--- config.mk ---
export PLATFORM = asap7
export DESIGN_NAME = ahb_lite_decoder_flat
export DESIGN_NICKNAME = d
export VERILOG_FILES = /design/src/rtl/ahb_lite_decoder_if.sv /design/src/rtl/ahb_lite_decoder.sv /design/src/flat_wrapper.sv
export SDC_FILE = /design/constraint.sdc
export NUM_CORES = 1
export LEC_CHECK = 0
export BUFFER_PORTS_ARGS = -buffer_cell BUFx2_ASAP7_75t_R
export CAP_MARGIN = 20
export CELL_PAD_IN_SITES_DETAIL_PLACEMENT = 1
export CELL_PAD_IN_SITES_GLOBAL_PLACEMENT = 1
export CORE_ASPECT_RATIO = 0.9
export CORE_MARGIN = 0.5
export CORE_UTILIZATION = 19
export CORNER = WC
export CTS_BUF_LIST = BUFx16f_ASAP7_75t_R
export CTS_CLUSTER_DIAMETER = 50
export DETAILED_ROUTE_END_ITERATION = 12
export GPL_TIMING_DRIVEN = 0
export PLACE_DENSITY_LB_ADDON = 0.1
export SLEW_MARGIN = 20
export SYNTH_ARGS = -nofsm -noshare
export SYNTH_HDL_FRONTEND = slang
export SYNTH_SLANG_ARGS = --single-unit
--- constraint.sdc ---
# times in ps, capacitances in fF
create_clock -name HCLK -period 520 [get_ports HCLK]
set_input_delay 0 -clock HCLK [delete_from_list [all_inputs] [get_ports HCLK]]
set_output_delay 0 -clock HCLK [all_outputs]
set_load 1 [all_outputs]
--- src/rtl/ahb_lite_decoder_if.sv ---
`default_nettype none
// +----------------------------------------------------------------------------+
// | Module   : ahb_lite_decoder_if                                             |
// | Purpose  : Bundles the single-master AHB-Lite request/response signals and |
// |            the fanned-out slave-side signals of ahb_lite_decoder.          |
// | Modports : slave  - decoder view (master request in, muxed response out,   |
// |                     slave selects/broadcast out, slave responses in)       |
// |            master - environment view (mirror of the slave modport)         |
// | Revision : 1.0 - initial release                                           |
// +----------------------------------------------------------------------------+
interface ahb_lite_decoder_if #(
  parameter int NUM_SLAVES = 4
);
  // Master side
  logic [31:0]              HADDR_M0;
  logic [1:0]               HTRANS_M0;
  logic                     HWRITE_M0;
  logic [2:0]               HSIZE_M0;
  logic [2:0]               HBURST_M0;
  logic [3:0]               HPROT_M0;
  logic                     HMASTLOCK_M0;
  logic [31:0]              HWDATA_M0;
  logic                     HREADY_M0;
  logic [1:0]               HRESP_M0;
  logic [31:0]              HRDATA_M0;
  // Slave side
  logic [NUM_SLAVES-1:0]    HSEL_S;
  logic [31:0]              HADDR_S;
  logic [1:0]               HTRANS_S;
  logic                     HWRITE_S;
  logic [2:0]               HSIZE_S;
  logic [2:0]               HBURST_S;
  logic [3:0]               HPROT_S;
  logic                     HMASTLOCK_S;
  logic [31:0]              HWDATA_S;
  logic                     HREADY_S;
  logic [NUM_SLAVES-1:0]    HREADYOUT_S;
  logic [NUM_SLAVES-1:0]    HRESP_S;
  logic [32*NUM_SLAVES-1:0] HRDATA_S;
  // Watchdog
  logic                     TIMEOUT_ERR;

  modport slave (
    input  HADDR_M0, HTRANS_M0, HWRITE_M0, HSIZE_M0, HBURST_M0, HPROT_M0,
           HMASTLOCK_M0, HWDATA_M0,
    output HREADY_M0, HRESP_M0, HRDATA_M0,
    output HSEL_S, HADDR_S, HTRANS_S, HWRITE_S, HSIZE_S, HBURST_S, HPROT_S,
           HMASTLOCK_S, HWDATA_S, HREADY_S,
    input  HREADYOUT_S, HRESP_S, HRDATA_S,
    output TIMEOUT_ERR
  );

  modport master (
    output HADDR_M0, HTRANS_M0, HWRITE_M0, HSIZE_M0, HBURST_M0, HPROT_M0,
           HMASTLOCK_M0, HWDATA_M0,
    input  HREADY_M0, HRESP_M0, HRDATA_M0,
    input  HSEL_S, HADDR_S, HTRANS_S, HWRITE_S, HSIZE_S, HBURST_S, HPROT_S,
           HMASTLOCK_S, HWDATA_S, HREADY_S,
    output HREADYOUT_S, HRESP_S, HRDATA_S,
    input  TIMEOUT_ERR
  );
endinterface
`default_nettype wire

--- src/rtl/ahb_lite_decoder.sv ---
`default_nettype none
// +----------------------------------------------------------------------------+
// | Module   : ahb_lite_decoder                                                |
// | Purpose  : Single-master AHB-Lite address decoder and response mux with a |
// |            built-in default slave (two-cycle ERROR for unmapped space).    |
// | Ports    : HCLK    - bus clock                                             |
// |            HRESETN - asynchronous active-low reset                         |
// |            bus     - ahb_lite_decoder_if.slave (master request/response,  |
// |                      slave selects, broadcast, slave responses, watchdog)  |
// | Options  : `define AHB_DEC_TIMEOUT_EN builds a watchdog that aborts a     |
// |            data phase stalled for TIMEOUT_CYCLES cycles with an ERROR.     |
// | Revision : 1.0 - initial release                                           |
// +----------------------------------------------------------------------------+
module ahb_lite_decoder #(
  parameter int NUM_SLAVES     = 4,
  parameter int DEC_LSB        = 28,
  parameter int DEC_W          = 4,
  parameter int TIMEOUT_CYCLES = 255
) (
  input  wire               HCLK,
  input  wire               HRESETN,
  ahb_lite_decoder_if.slave bus
);

  localparam logic [1:0] c_idle = 2'd0;
  localparam logic [1:0] c_err1 = 2'd1;
  localparam logic [1:0] c_err2 = 2'd2;

  // Elaboration-time parameter range checks
  if (NUM_SLAVES < 1 || NUM_SLAVES > 8) begin : g_bad_num_slaves
    $error("ahb_lite_decoder: NUM_SLAVES must be 1..8");
  end
  if (TIMEOUT_CYCLES < 2 || TIMEOUT_CYCLES > 65535) begin : g_bad_timeout
    $error("ahb_lite_decoder: TIMEOUT_CYCLES must be 2..65535");
  end

  logic [DEC_W-1:0]      w_idx;
  logic                  w_unmapped;
  logic [NUM_SLAVES-1:0] w_hsel;
  logic                  w_hready;
  logic                  w_err;
  logic [31:0]           w_rdata;
  logic                  w_sel_ready;
  logic                  w_sel_err;
  logic [31:0]           w_sel_rdata;
  logic                  w_timeout;

  logic [1:0]            state_q, state_d;
  logic                  dvalid_q, dvalid_d;
  logic                  ddef_q, ddef_d;
  logic [DEC_W-1:0]      didx_q, didx_d;

  // ---------------- Address phase (combinational) ----------------
  assign w_idx      = bus.HADDR_M0[DEC_LSB +: DEC_W];
  assign w_unmapped = (32'(w_idx) >= 32'(NUM_SLAVES));

  always_comb begin
    w_hsel = '0;
    for (int i = 0; i < NUM_SLAVES; i++) begin
      w_hsel[i] = (32'(w_idx) == 32'(i));
    end
  end

  assign bus.HSEL_S      = w_hsel;
  assign bus.HADDR_S     = bus.HADDR_M0;
  assign bus.HTRANS_S    = bus.HTRANS_M0;
  assign bus.HWRITE_S    = bus.HWRITE_M0;
  assign bus.HSIZE_S     = bus.HSIZE_M0;
  assign bus.HBURST_S    = bus.HBURST_M0;
  assign bus.HPROT_S     = bus.HPROT_M0;
  assign bus.HMASTLOCK_S = bus.HMASTLOCK_M0;
  assign bus.HWDATA_S    = bus.HWDATA_M0;
  assign bus.HREADY_S    = w_hready;
  assign bus.HREADY_M0   = w_hready;
  assign bus.HRESP_M0    = {1'b0, w_err};
  assign bus.HRDATA_M0   = w_rdata;

  // ---------------- Data-phase register ----------------
  // Only advances when the bus is ready, so every response is held across
  // wait states.
  always_comb begin
    dvalid_d = dvalid_q;
    ddef_d   = ddef_q;
    didx_d   = didx_q;
    if (w_hready) begin
      dvalid_d = bus.HTRANS_M0[1];
      ddef_d   = w_unmapped;
      didx_d   = w_idx;
    end
  end

  // Selected slave's response for the current data phase
  always_comb begin
    w_sel_ready = 1'b1;
    w_sel_err   = 1'b0;
    w_sel_rdata = '0;
    for (int i = 0; i < NUM_SLAVES; i++) begin
      if (32'(didx_q) == 32'(i)) begin
        w_sel_ready = bus.HREADYOUT_S[i];
        w_sel_err   = bus.HRESP_S[i];
        w_sel_rdata = bus.HRDATA_S[32*i +: 32];
      end
    end
  end

  // ---------------- Response mux ----------------
  // The default-slave FSM has priority so a watchdog abort overrides the
  // stuck slave.
  always_comb begin
    w_hready = 1'b1;
    w_err    = 1'b0;
    w_rdata  = '0;
    case (state_q)
      c_err1: begin
        w_hready = 1'b0;
        w_err    = 1'b1;
      end
      c_err2: w_err = 1'b1;
      default: begin
        if (dvalid_q && !ddef_q) begin
          w_hready = w_sel_ready;
          w_err    = w_sel_err;
          w_rdata  = w_sel_rdata;
        end
      end
    endcase
  end

  // ---------------- Default-slave FSM ----------------
  // An accepted NONSEQ/SEQ to unmapped space (including one accepted during
  // ERR2) starts ERR1 on the next cycle; IDLE/BUSY never do.
  always_comb begin
    state_d = state_q;
    if (w_hready) begin
      state_d = (bus.HTRANS_M0[1] && w_unmapped) ? c_err1 : c_idle;
    end else if (state_q == c_err1) begin
      state_d = c_err2;
    end else if (w_timeout) begin
      state_d = c_err1;
    end
  end

  always_ff @(posedge HCLK or negedge HRESETN) begin
    if (!HRESETN) begin
      state_q  <= c_idle;
      dvalid_q <= 1'b0;
      ddef_q   <= 1'b0;
      didx_q   <= '0;
    end else begin
      state_q  <= state_d;
      dvalid_q <= dvalid_d;
      ddef_q   <= ddef_d;
      didx_q   <= didx_d;
    end
  end

  // ---------------- Optional watchdog ----------------
`ifdef AHB_DEC_TIMEOUT_EN
  logic [15:0] cnt_q, cnt_d;
  logic        to_q;
  logic        w_stall;

  // Stalled cycle of a mapped data phase not yet taken over by the FSM
  assign w_stall = (state_q == c_idle) && dvalid_q && !ddef_q && !w_sel_ready;

  always_comb begin
    cnt_d = cnt_q;
    if (w_hready) begin
      cnt_d = '0;
    end else if (w_stall) begin
      cnt_d = cnt_q + 16'd1;
    end
  end

  // Fires on the stalled cycle that brings the count to the limit; the FSM
  // is in ERR1 on the following cycle, which is when the pulse is visible.
  assign w_timeout = w_stall && (cnt_d == 16'(TIMEOUT_CYCLES));

  always_ff @(posedge HCLK or negedge HRESETN) begin
    if (!HRESETN) begin
      cnt_q <= '0;
      to_q  <= 1'b0;
    end else begin
      cnt_q <= cnt_d;
      to_q  <= w_timeout;
    end
  end

  assign bus.TIMEOUT_ERR = to_q;
`else
  assign w_timeout       = 1'b0;
  assign bus.TIMEOUT_ERR = 1'b0;
`endif

endmodule
`default_nettype wire
--- src/flat_wrapper.sv ---
// flat-port wrapper written by rule: the top's interface ports become plain ports
module ahb_lite_decoder_flat 
#(
  parameter int NUM_SLAVES     = 4,
  parameter int DEC_LSB        = 28,
  parameter int DEC_W          = 4,
  parameter int TIMEOUT_CYCLES = 255
)
  (HCLK, HRESETN, bus_HADDR_M0, bus_HTRANS_M0, bus_HWRITE_M0, bus_HSIZE_M0, bus_HBURST_M0, bus_HPROT_M0, bus_HMASTLOCK_M0, bus_HWDATA_M0, bus_HREADY_M0, bus_HRESP_M0, bus_HRDATA_M0, bus_HSEL_S, bus_HADDR_S, bus_HTRANS_S, bus_HWRITE_S, bus_HSIZE_S, bus_HBURST_S, bus_HPROT_S, bus_HMASTLOCK_S, bus_HWDATA_S, bus_HREADY_S, bus_HREADYOUT_S, bus_HRESP_S, bus_HRDATA_S, bus_TIMEOUT_ERR);
  ahb_lite_decoder_if #(.NUM_SLAVES(NUM_SLAVES)) bus_i ();
  input  wire HCLK;
  input  wire HRESETN;
  input wire logic [$bits(bus_i.HADDR_M0)-1:0] bus_HADDR_M0;
  input wire logic [$bits(bus_i.HTRANS_M0)-1:0] bus_HTRANS_M0;
  input wire logic [$bits(bus_i.HWRITE_M0)-1:0] bus_HWRITE_M0;
  input wire logic [$bits(bus_i.HSIZE_M0)-1:0] bus_HSIZE_M0;
  input wire logic [$bits(bus_i.HBURST_M0)-1:0] bus_HBURST_M0;
  input wire logic [$bits(bus_i.HPROT_M0)-1:0] bus_HPROT_M0;
  input wire logic [$bits(bus_i.HMASTLOCK_M0)-1:0] bus_HMASTLOCK_M0;
  input wire logic [$bits(bus_i.HWDATA_M0)-1:0] bus_HWDATA_M0;
  output wire logic [$bits(bus_i.HREADY_M0)-1:0] bus_HREADY_M0;
  output wire logic [$bits(bus_i.HRESP_M0)-1:0] bus_HRESP_M0;
  output wire logic [$bits(bus_i.HRDATA_M0)-1:0] bus_HRDATA_M0;
  output wire logic [$bits(bus_i.HSEL_S)-1:0] bus_HSEL_S;
  output wire logic [$bits(bus_i.HADDR_S)-1:0] bus_HADDR_S;
  output wire logic [$bits(bus_i.HTRANS_S)-1:0] bus_HTRANS_S;
  output wire logic [$bits(bus_i.HWRITE_S)-1:0] bus_HWRITE_S;
  output wire logic [$bits(bus_i.HSIZE_S)-1:0] bus_HSIZE_S;
  output wire logic [$bits(bus_i.HBURST_S)-1:0] bus_HBURST_S;
  output wire logic [$bits(bus_i.HPROT_S)-1:0] bus_HPROT_S;
  output wire logic [$bits(bus_i.HMASTLOCK_S)-1:0] bus_HMASTLOCK_S;
  output wire logic [$bits(bus_i.HWDATA_S)-1:0] bus_HWDATA_S;
  output wire logic [$bits(bus_i.HREADY_S)-1:0] bus_HREADY_S;
  input wire logic [$bits(bus_i.HREADYOUT_S)-1:0] bus_HREADYOUT_S;
  input wire logic [$bits(bus_i.HRESP_S)-1:0] bus_HRESP_S;
  input wire logic [$bits(bus_i.HRDATA_S)-1:0] bus_HRDATA_S;
  output wire logic [$bits(bus_i.TIMEOUT_ERR)-1:0] bus_TIMEOUT_ERR;
  assign bus_i.HADDR_M0 = bus_HADDR_M0;
  assign bus_i.HTRANS_M0 = bus_HTRANS_M0;
  assign bus_i.HWRITE_M0 = bus_HWRITE_M0;
  assign bus_i.HSIZE_M0 = bus_HSIZE_M0;
  assign bus_i.HBURST_M0 = bus_HBURST_M0;
  assign bus_i.HPROT_M0 = bus_HPROT_M0;
  assign bus_i.HMASTLOCK_M0 = bus_HMASTLOCK_M0;
  assign bus_i.HWDATA_M0 = bus_HWDATA_M0;
  assign bus_HREADY_M0 = bus_i.HREADY_M0;
  assign bus_HRESP_M0 = bus_i.HRESP_M0;
  assign bus_HRDATA_M0 = bus_i.HRDATA_M0;
  assign bus_HSEL_S = bus_i.HSEL_S;
  assign bus_HADDR_S = bus_i.HADDR_S;
  assign bus_HTRANS_S = bus_i.HTRANS_S;
  assign bus_HWRITE_S = bus_i.HWRITE_S;
  assign bus_HSIZE_S = bus_i.HSIZE_S;
  assign bus_HBURST_S = bus_i.HBURST_S;
  assign bus_HPROT_S = bus_i.HPROT_S;
  assign bus_HMASTLOCK_S = bus_i.HMASTLOCK_S;
  assign bus_HWDATA_S = bus_i.HWDATA_S;
  assign bus_HREADY_S = bus_i.HREADY_S;
  assign bus_i.HREADYOUT_S = bus_HREADYOUT_S;
  assign bus_i.HRESP_S = bus_HRESP_S;
  assign bus_i.HRDATA_S = bus_HRDATA_S;
  assign bus_TIMEOUT_ERR = bus_i.TIMEOUT_ERR;
  ahb_lite_decoder #(.NUM_SLAVES(NUM_SLAVES), .DEC_LSB(DEC_LSB), .DEC_W(DEC_W), .TIMEOUT_CYCLES(TIMEOUT_CYCLES)) u_core (.HCLK(HCLK), .HRESETN(HRESETN), .bus(bus_i));
endmodule
==> results.cfg, run 1 <==
[worst_setup_path]
critPathMaxStageDelay_ps = 118
cp_slowest_cell = DFFASRHQNx1
worstSetupPathType = reg -> out
critPathBufInv = 5
rr_startpoint = u_core.didx_q[0]
worstPathRequired_ps = 520
worstSetupEndpointType = output port
path_cells = INVx1 -> AND4x2 -> NAND2x1 -> AO21x1 -> BUFx6f -> INVx1 -> BUFx2 -> BUFx2
regToRegSetupSlack_ps = 94
crit_path_max_fanout = 7
timing.rr.end = u_core.dvalid_q
critPathArrivalTime_ps = 493
critical-path-top-delay-family = buffers and inverters
r2r_cells = 6
start_kind = register

[route]
viasPerCell = 5.92
dr.pass1.iters = 3
m2Wirelength_um = 385
postRouteAntennaNets = 0
wire_per_inst_um = 1.95
m4WireLength_um = 189
num_vias = 3654
route.m3.wl_um = 472
dr.first_iter.drc_count = 41
drc = 0
drt-total-wl_um = 1210

[min_path]
whs_path_depth = 4
holdPathEnd = u_core.didx_q[3]
min_path_type = in -> reg
min_from = bus_HADDR_M0[31]

[synthesis]
syn_area_per_cell_sq_um = 0.105
synth_cell_types = 20
synth.most_common_cell = BUFx2
synth_cells = 259
syn_area_sq_um = 27.2
synth_common_cells = BUFx2 (97), AO22x1 (66), OA21x2 (34), INVx1 (12), DFFASRHQNx1 (8)
synth_area_leaders = AO22x1 (32%), BUFx2 (26%), OA21x2 (13%), DFFASRHQNx1 (11%), AOI21x1 (3.0%)
ys_ff_latch = 8
synth_ff_type = DFFASRHQNx1
synth-warning-count = 1
synth_top_area_cell = AO22x1
yosysSeqAreaShare_pct = 11.1
synth_top_area_share_pct = 31.8
synthArstFlopShare_pct = 100

[global_routing]
grt_max_degree = 11
grt_pass1_vias = 3749
grt_pass1_wl_um = 1730
overflow = 0
grt_usage_pct = 8.02

[floorplan]
dieArea_sq_um = 168
rows = 41
dieWidth_um = 13.6
core_area_sq_um = 139
start_util_pct = 19.6
top_level_ports = 335
die_y_um = 12.4

[power]
p_clk_share_pct = 31.4
powerDensity_mw_per_mm2 = 2430
p_int_mw = 0.0858
leakage_nw = 657
seqPwrFrac_pct = 14.4
vdd_drop_max_mv = 1.09
power.switching_mw = 0.0358
p_comb_share_pct = 54.2
p_sw_share_pct = 29.3

[sta]
skew_ps = 1.27
fmax_ghz = 2.03
hold_ws_ps = 6.91
slew_headroom_pct = 70.2
rsz0062_at_grt = no
setup_violations = 0
fin_setup_tns_ps = 0
hold_violations = 0
fin_crit_ps = 493
worst_pin_slew_ps = 95.2
final.period_utilization_pct = 94.8
slew_violations = 0

[placement]
hpwlAfterDp_um = 1070
gp_congestion = 0.576
io_buffers = 259
place_area_sq_um = 48.9
place_inst = 608

[cells_and_area]
fin_util_pct = 36.2
syn_to_final_growth_pct = 84.5
postLayoutCellArea_sq_um = 50.3
drive_above_1_share_pct = 77.2
antenna_cells = 0
final_nets = 753
fill_cells = 993
final_cells = 617

[clock_network]
cts_resized = 0
clockBufferDepth = 2
htree_levels = 1
cts_sinks = 8
cts_tree = done
root_buffer = BUFx16f
cts_made_buffers = 3
clock_latency_ps = 48
cts_hold_buf = 6
clk_pin_slew_ps = 11
post-cts-setup-buffer-count = 0

[flow_run]
cap_violations = 0

[outcome]
status = finished clean
-- worst max-delay path by stage --
| stage | from | endpoint | cells after the start |
|---|---|---|---|
| 6_report | u_core.didx_q[0] | bus_HREADY_S | 8 |
| 5_1_grt | u_core.didx_q[0] | bus_HREADY_S | 8 |
| 4_1_cts | u_core.didx_q[0] | bus_HREADY_S | 8 |
| 3_5_place_dp | u_core.didx_q[0] | bus_HREADY_S | 8 |
| 3_3_place_gp | u_core.didx_q[0] | bus_HREADY_S | 8 |
| 2_1_floorplan | u_core.didx_q[3] | u_core.didx_q[3] | 6 |
-- logic make-up (layout without fill, tap and decap cells) --
| logic type | after synthesis | in the layout | share of synthesized area (%) |
|---|---|---|---|
| AOI/OAI and AO/OA | 117 | 117 | 52.5 |
| DFF | 8 | 8 | 11.1 |
| other | 2 | 10 | 0.321 |
| buffers and inverters | 111 | 379 | 29.0 |
| and+or+nand+nor | 21 | 21 | 7.12 |
-- state kept, by name, summed over array words and instances, names as in the netlist --
register,count
u_core.dvalid_q,1
u_core.didx_q,4
u_core.state_q,2
u_core.ddef_q,1
-- layout make-up --
| type | instances | area (sq um) | area share [%] |
|---|---|---|---|
| Tap cell | 82 | 2.39 | 4.76 |
| Sequential cell | 8 | 3.03 | 6.03 |
| Clock buffer | 3 | 0.962 | 1.91 |
| Buffer | 99 | 7.36 | 14.7 |
| Inverter | 12 | 0.525 | 1.04 |
| Multi-Input combinational cell | 138 | 16.2 | 32.3 |
| Tie cell | 10 | 0.437 | 0.870 |
| Timing Repair Buffer | 265 | 19.3 | 38.4 |
-- metrics by stage --
stage | setup WS, ps | power, mW
2_1_floorplan | 124 | 0.0541
3_3_place_gp | 79.4 | 0.0835
3_5_place_dp | 73.4 | 0.0843
4_1_cts | 19.8 | 0.124
5_1_grt | 3.42 | 0.128
6_report | 27.2 | 0.122
-- power by group through the flow --
stage / Combinational, mW / Clock (mW) / Sequential, mW
after floorplan: 0.0368 / 0 / 0.0173
after global placement: 0.0658 / 0 / 0.0177
after detailed placement: 0.0665 / 0 / 0.0178
after CTS: 0.0672 / 0.0388 / 0.0177
after global routing: 0.0704 / 0.0396 / 0.0179
final: 0.0662 / 0.0384 / 0.0176
-- tightest hold or removal path: cells and delay by family --
family / cells / cell delay [ps]
buf+inv: 2 / 38
compound gates: 2 / 36
-- routing by layer --
layer	track usage, %	vias up	share of wire [%]
M1	-	1412	-
M2	15.8	1664	32
M3	14.9	384	39
M4	3.46	194	16
M5	5.55	0	13
M6	0	0	0
M7	0	-	0
-- placed cells by master (no fill, tap or decap) --
cell type,Yosys,final
AND4x1,1,1
AND3x1,5,5
OA21x2,34,34
TIELOx1,1,2
AND2x2,4,4
AO22x1,66,66
INVx1,12,12
OA211x2,4,4
OR2x2,1,1
TIEHIx1,1,8
AND4x2,3,3
AOI21x1,7,7
BUFx6f,2,2
AO21x1,2,2
OR3x1,2,2
NAND2x1,4,4
AOI211x1,4,4
BUFx2,97,362
BUFx16f,0,3
DFFASRHQNx1,8,8
NOR2x1,1,1
Note: power is estimated with default switching activity, not from simulation.
==> run 2, diff against run 1 <==
--- a/config.mk
+++ b/config.mk
@@ -11,13 +11,13 @@
 export CELL_PAD_IN_SITES_GLOBAL_PLACEMENT = 1
 export CORE_ASPECT_RATIO = 0.9
 export CORE_MARGIN = 0.5
-export CORE_UTILIZATION = 19
+export CORE_UTILIZATION = 20
 export CORNER = WC
 export CTS_BUF_LIST = BUFx16f_ASAP7_75t_R
 export CTS_CLUSTER_DIAMETER = 50
 export DETAILED_ROUTE_END_ITERATION = 12
 export GPL_TIMING_DRIVEN = 0
-export PLACE_DENSITY_LB_ADDON = 0.1
+export PLACE_DENSITY_LB_ADDON = 0.15
 export SLEW_MARGIN = 20
 export SYNTH_ARGS = -nofsm -noshare
 export SYNTH_HDL_FRONTEND = slang
==> constraint.sdc (replaced) <==
# times in ps, capacitances in fF
create_clock -name HCLK -period 620 [get_ports HCLK]
set_input_delay 0 -clock HCLK [delete_from_list [all_inputs] [get_ports HCLK]]
set_output_delay 0 -clock HCLK [all_outputs]
set_load 1 [all_outputs]
==> run 2 against run 1 <==
Compared with the run above: clock power down 17%; die area down 4.6%; power down 16%.
==> results.cfg, run 2 (synthesized netlist as in run 1, its figures left out) <==
[sta]
slew_violations = 0
rsz0062_at_grt = no
setup_violations = 0
skew_ps = 0.884
fin_ws_ps = 127
slew_headroom_pct = 70.4
hold_violations = 0
hold_ws_ps = 0.0464
fmax_ghz = 2.03
fin_crit_ps = 493
worst_pin_slew_ps = 94.6
fin_setup_tns_ps = 0
final.period_utilization_pct = 79.4

[power]
p_sw_share_pct = 29.1
seqPwrFrac_pct = 14.4
power.switching_mw = 0.0298
p_clk_share_pct = 31.2
leakage_nw = 656
p_int_mw = 0.0719
powerDensity_mw_per_mm2 = 2040
vdd_drop_max_mv = 1.04
finalPower_mw = 0.102
p_comb_share_pct = 54.4

[clock_network]
cts_made_buffers = 3
post-cts-setup-buffer-count = 0
htree_levels = 1
cts_resized = 0
root_buffer = BUFx16f
clock_latency_ps = 47
clk_pin_slew_ps = 10
clockBufferDepth = 2
cts_tree = done
cts_sinks = 8
cts_hold_buf = 5

[global_routing]
grt_pass1_wl_um = 1840
grt_usage_pct = 8.73
grt_max_degree = 11
overflow = 0
grt_pass1_vias = 3801

[worst_setup_path]
worstSetupEndpointType = output port
cp-endpoint = bus_HREADY_S
start_kind = register
worstSetupPathType = reg -> out
r2r_cells = 6
cp-startpoint = u_core.didx_q[0]
rr_startpoint = u_core.didx_q[0]
timing.rr.end = u_core.dvalid_q
critPathArrivalTime_ps = 493
regToRegSetupSlack_ps = 192
crit_path_max_fanout = 7
worstPathRequired_ps = 620

[floorplan]
rows = 40
die_y_um = 12.1
start_util_pct = 20.6
top_level_ports = 335
dieWidth_um = 13.3
core_area_sq_um = 132
dieArea_sq_um = 161

[route]
postRouteAntennaNets = 0
num_vias = 3702
dr.first_iter.drc_count = 37
dr.pass1.iters = 3
drc = 0
wire_per_inst_um = 2.00
viasPerCell = 6.03
drt-total-wl_um = 1230

[cells_and_area]
antenna_cells = 0
largest_register = u_core.didx_q
postLayoutCellArea_sq_um = 50.1
drive_above_1_share_pct = 77.2
final_nets = 752
multiInputGateArea_sq_um = 16.2
syn_to_final_growth_pct = 84.0
final_common_cell = BUFx2
final_cells = 614
seqCellArea_sq_um = 3.03
largest_reg_flops = 4
layout_common_cells = BUFx2 (361), AO22x1 (66), OA21x2 (34)
fill_cells = 974
reg_top3 = u_core.didx_q: 4 flops, u_core.state_q: 2 flops
fin_util_pct = 37.9

[placement]
pre_cts_ws_ps = 175
place_inst = 606
gp_congestion = 0.576
io_buffers = 259
hpwlAfterDp_um = 1080
place_area_sq_um = 48.8

[outcome]
status = finished clean

[min_path]
min_path_type = in -> reg

[flow_run]
cap_violations = 0
run 2: worst min-delay path by stage:
stage | start | end | slack (ps) | depth (start not counted)
floorplan | HRESETN | u_core.ddef_q | -28 | 0
global placement | HRESETN | u_core.dvalid_q | 3 | 1
detailed placement | HRESETN | u_core.dvalid_q | 4 | 1
CTS | bus_HADDR_M0[29] | u_core.didx_q[1] | 1 | 3
global route | bus_HADDR_M0[29] | u_core.didx_q[1] | 6 | 3
finish | bus_HADDR_M0[29] | u_core.didx_q[1] | 0.05 | 3
run 2: per-layer routing:
| metal | GRT usage, % | wire (um) |
|---|---|---|
| M6 | 0 | 0 |
| M2 | 18.7 | 427 |
| M3 | 15.1 | 458 |
| M4 | 4.30 | 192 |
| M5 | 5.36 | 152 |
| M7 | 0 | 0 |
run 2: worst max-delay path, cell delays in order (launching register included):
cell and delay, ps:
DFFASRHQNx1 118, INVx1 45, AND4x2 78, NAND2x1 48, AO21x1 50, BUFx6f 34
INVx1 18, BUFx2 27, BUFx2 26
run 2: power groups by stage:
stage	logic [mW]	clock network, mW	registers (mW)
floorplan	0.0309	0	0.0145
global placement	0.0552	0	0.0149
detailed placement	0.0557	0	0.0149
CTS	0.0563	0.0321	0.0148
global route	0.0590	0.0325	0.0150
finish	0.0557	0.0319	0.0148
run 2: area by class of cell:
cell class                      count  share of cell area, %
Timing Repair Buffer              264                   38.4
Multi-Input combinational cell    138                   32.4
Buffer                             99                   14.7
Sequential cell                     8                   6.05
Tap cell                           80                   4.65
Clock buffer                        3                   1.92
Inverter                           12                   1.05
Tie cell                           10                  0.873
==> run 3, diff against run 2 <==
--- a/config.mk
+++ b/config.mk
@@ -11,7 +11,7 @@
 export CELL_PAD_IN_SITES_GLOBAL_PLACEMENT = 1
 export CORE_ASPECT_RATIO = 0.9
 export CORE_MARGIN = 0.5
-export CORE_UTILIZATION = 20
+export CORE_UTILIZATION = 19
 export CORNER = WC
 export CTS_BUF_LIST = BUFx16f_ASAP7_75t_R
 export CTS_CLUSTER_DIAMETER = 50
==> constraint.sdc (replaced) <==
# times in ps, capacitances in fF
create_clock -name HCLK -period 505 [get_ports HCLK]
set_input_delay 0 -clock HCLK [delete_from_list [all_inputs] [get_ports HCLK]]
set_output_delay 0 -clock HCLK [all_outputs]
set_load 1 [all_outputs]
==> run 3 against run 2 <==
Compared with the run above: the run now ends with hold timing unresolved; sequential power increased by 20%; design area increased by 0.26%; count of clock-buffer cells in the layout unchanged; power increased by 23%; setup slack got worse by 100 ps; worst hold slack got worse by 0.50 ps; critical path depth unchanged; die area increased by 4.8%; critical endpoint unchanged; flip-flop and latch count unchanged; non-clock buffer count increased by 1; sequential share of layout area about the same; register-to-register slack got worse by 100 ps.
==> results.cfg, run 3 (synthesized netlist as in run 1, its figures left out) <==
[worst_setup_path]
critPathBufInv = 5
worstPathRequired_ps = 505
rr_startpoint = u_core.didx_q[1]
worstSetupPathType = reg -> out
critPathArrivalTime_ps = 480
start_kind = register
cp-startpoint = u_core.didx_q[1]
cp_slowest_cell = DFFASRHQNx1
crit_path_max_fanout = 7
worstSetupEndpointType = output port
path_cells = INVx1 -> AND4x2 -> NAND2x1 -> AO21x1 -> BUFx6f -> INVx1 -> BUFx2 -> BUFx2
critical-path-top-delay-family = buffers and inverters
critPathMaxStageDelay_ps = 113

[floorplan]
die_y_um = 12.4
dieArea_sq_um = 168
start_util_pct = 19.6
rows = 41
dieWidth_um = 13.6
core_area_sq_um = 139
top_level_ports = 335

[min_path]
min_from = bus_HADDR_M0[28]
min_path_type = in -> reg

[sta]
final.period_utilization_pct = 95.1
slew_violations = 0
hold_ws_ps = -0.457
fmax_ghz = 2.08
worst_pin_slew_ps = 93.5
hold_violations = 2
fin_ws_ps = 24.6
setup_violations = 0
rsz0062_at_grt = no
slew_headroom_pct = 70.8
fin_crit_ps = 480
fin_setup_tns_ps = 0
skew_ps = 1.07

[clock_network]
clock_latency_ps = 48
cts_made_buffers = 3
clk_pin_slew_ps = 10
root_buffer = BUFx16f
clockBufferDepth = 2
cts_sinks = 8
cts_tree = done
htree_levels = 1

[placement]
hpwlAfterDp_um = 1070
place_area_sq_um = 48.9
io_buffers = 259
place_inst = 608
pre_cts_ws_ps = 59.2
gp_congestion = 0.577

[route]
viasPerCell = 6.00
drc = 0
dr.pass1.iters = 2
dr.first_iter.drc_count = 49
wire_per_inst_um = 1.95
num_vias = 3699
postRouteAntennaNets = 0
drt-total-wl_um = 1200

[cells_and_area]
final_common_cell = BUFx2
syn_to_final_growth_pct = 84.5
seqCellArea_sq_um = 3.03
final_cells = 617
fill_cells = 990
layout_common_cells = BUFx2 (362), AO22x1 (66), OA21x2 (34)
drive_above_1_share_pct = 77.2
largest_register = u_core.didx_q
multiInputGateArea_sq_um = 16.2
reg_top3 = u_core.didx_q: 4 flops, u_core.state_q: 2 flops
final_nets = 753
postLayoutCellArea_sq_um = 50.3
fin_util_pct = 36.2
antenna_cells = 0
largest_reg_flops = 4

[global_routing]
overflow = 0
grt_pass1_wl_um = 1720
grt_pass1_vias = 3783
grt_usage_pct = 7.89
grt_max_degree = 11

[power]
p_sw_share_pct = 29.2
p_comb_share_pct = 54.8
powerDensity_mw_per_mm2 = 2510
seqPwrFrac_pct = 14.1
p_clk_share_pct = 31.1
p_int_mw = 0.0887
power.switching_mw = 0.0369
leakage_nw = 658
vdd_drop_max_mv = 1.02

[outcome]
violations = hold timing
status = finished, violations left

[flow_run]
cap_violations = 0
-- run 3: worst reg2reg max path: stages, from the launching register on --
cell         delay, ps
DFFASRHQNx1        113
INVx1               37
AND4x2              79
NAND2x1             49
AO21x1              49
BUFx6f              34
AOI21x1             19
-- run 3: area by class of cell --
cell class | instances | share of cell area (%)
flip-flops and latches | 8 | 6.03
multi-input cells | 138 | 32.3
well taps | 82 | 4.76
clock buffers | 3 | 1.91
inverters | 12 | 1.04
plain buffers | 99 | 14.7
tie cells | 10 | 0.870
repair buffers | 265 | 38.4
-- run 3: power groups by stage --
stage / clock, mW / combinational, mW / sequential [mW]
2_1_floorplan: 0 / 0.0379 / 0.0178
3_3_place_gp: 0 / 0.0678 / 0.0183
3_5_place_dp: 0 / 0.0684 / 0.0183
4_1_cts: 0.0396 / 0.0690 / 0.0182
5_1_grt: 0.0403 / 0.0733 / 0.0180
6_report: 0.0393 / 0.0692 / 0.0178
-- run 3: final timing paths --
kind	endpoint	slack (ps)	cells after the start
min in group asynchronous	u_core.dvalid_q	22	4
hold reg to reg	u_core.dvalid_q	87	1
setup reg to reg	u_core.dvalid_q	91	6
hold / removal	u_core.didx_q[0]	-0.5	3
max in group asynchronous	u_core.didx_q[2]	465	4
setup / recovery	bus_HREADY_S	25	8
-- run 3: metal layers --
metal	wire length (um)	vias to the layer above	track usage, %
M7	0	-	0
M6	0	0	0
M5	137	0	4.54
M4	210	188	4.04
M3	460	404	14.2
M2	396	1695	16.3
M1	-	1412	-
-- run 3: per-stage QoR --
stage	hold WS, ps	total power [mW]
3_5_place_dp	4.15	0.0867
4_1_cts	0.684	0.127
2_1_floorplan	-28.2	0.0557
6_report	-0.457	0.126
3_3_place_gp	3.71	0.0861
5_1_grt	3.19	0.132
-- run 3: repair_timing --
item | CTS | global route
endpoints found under the setup margin | 0 | 1
resized for setup | 0 | 0
hold endpoints to repair | 9 | 0
setup buffers | 0 | 2
hold buffers | 4 | 0
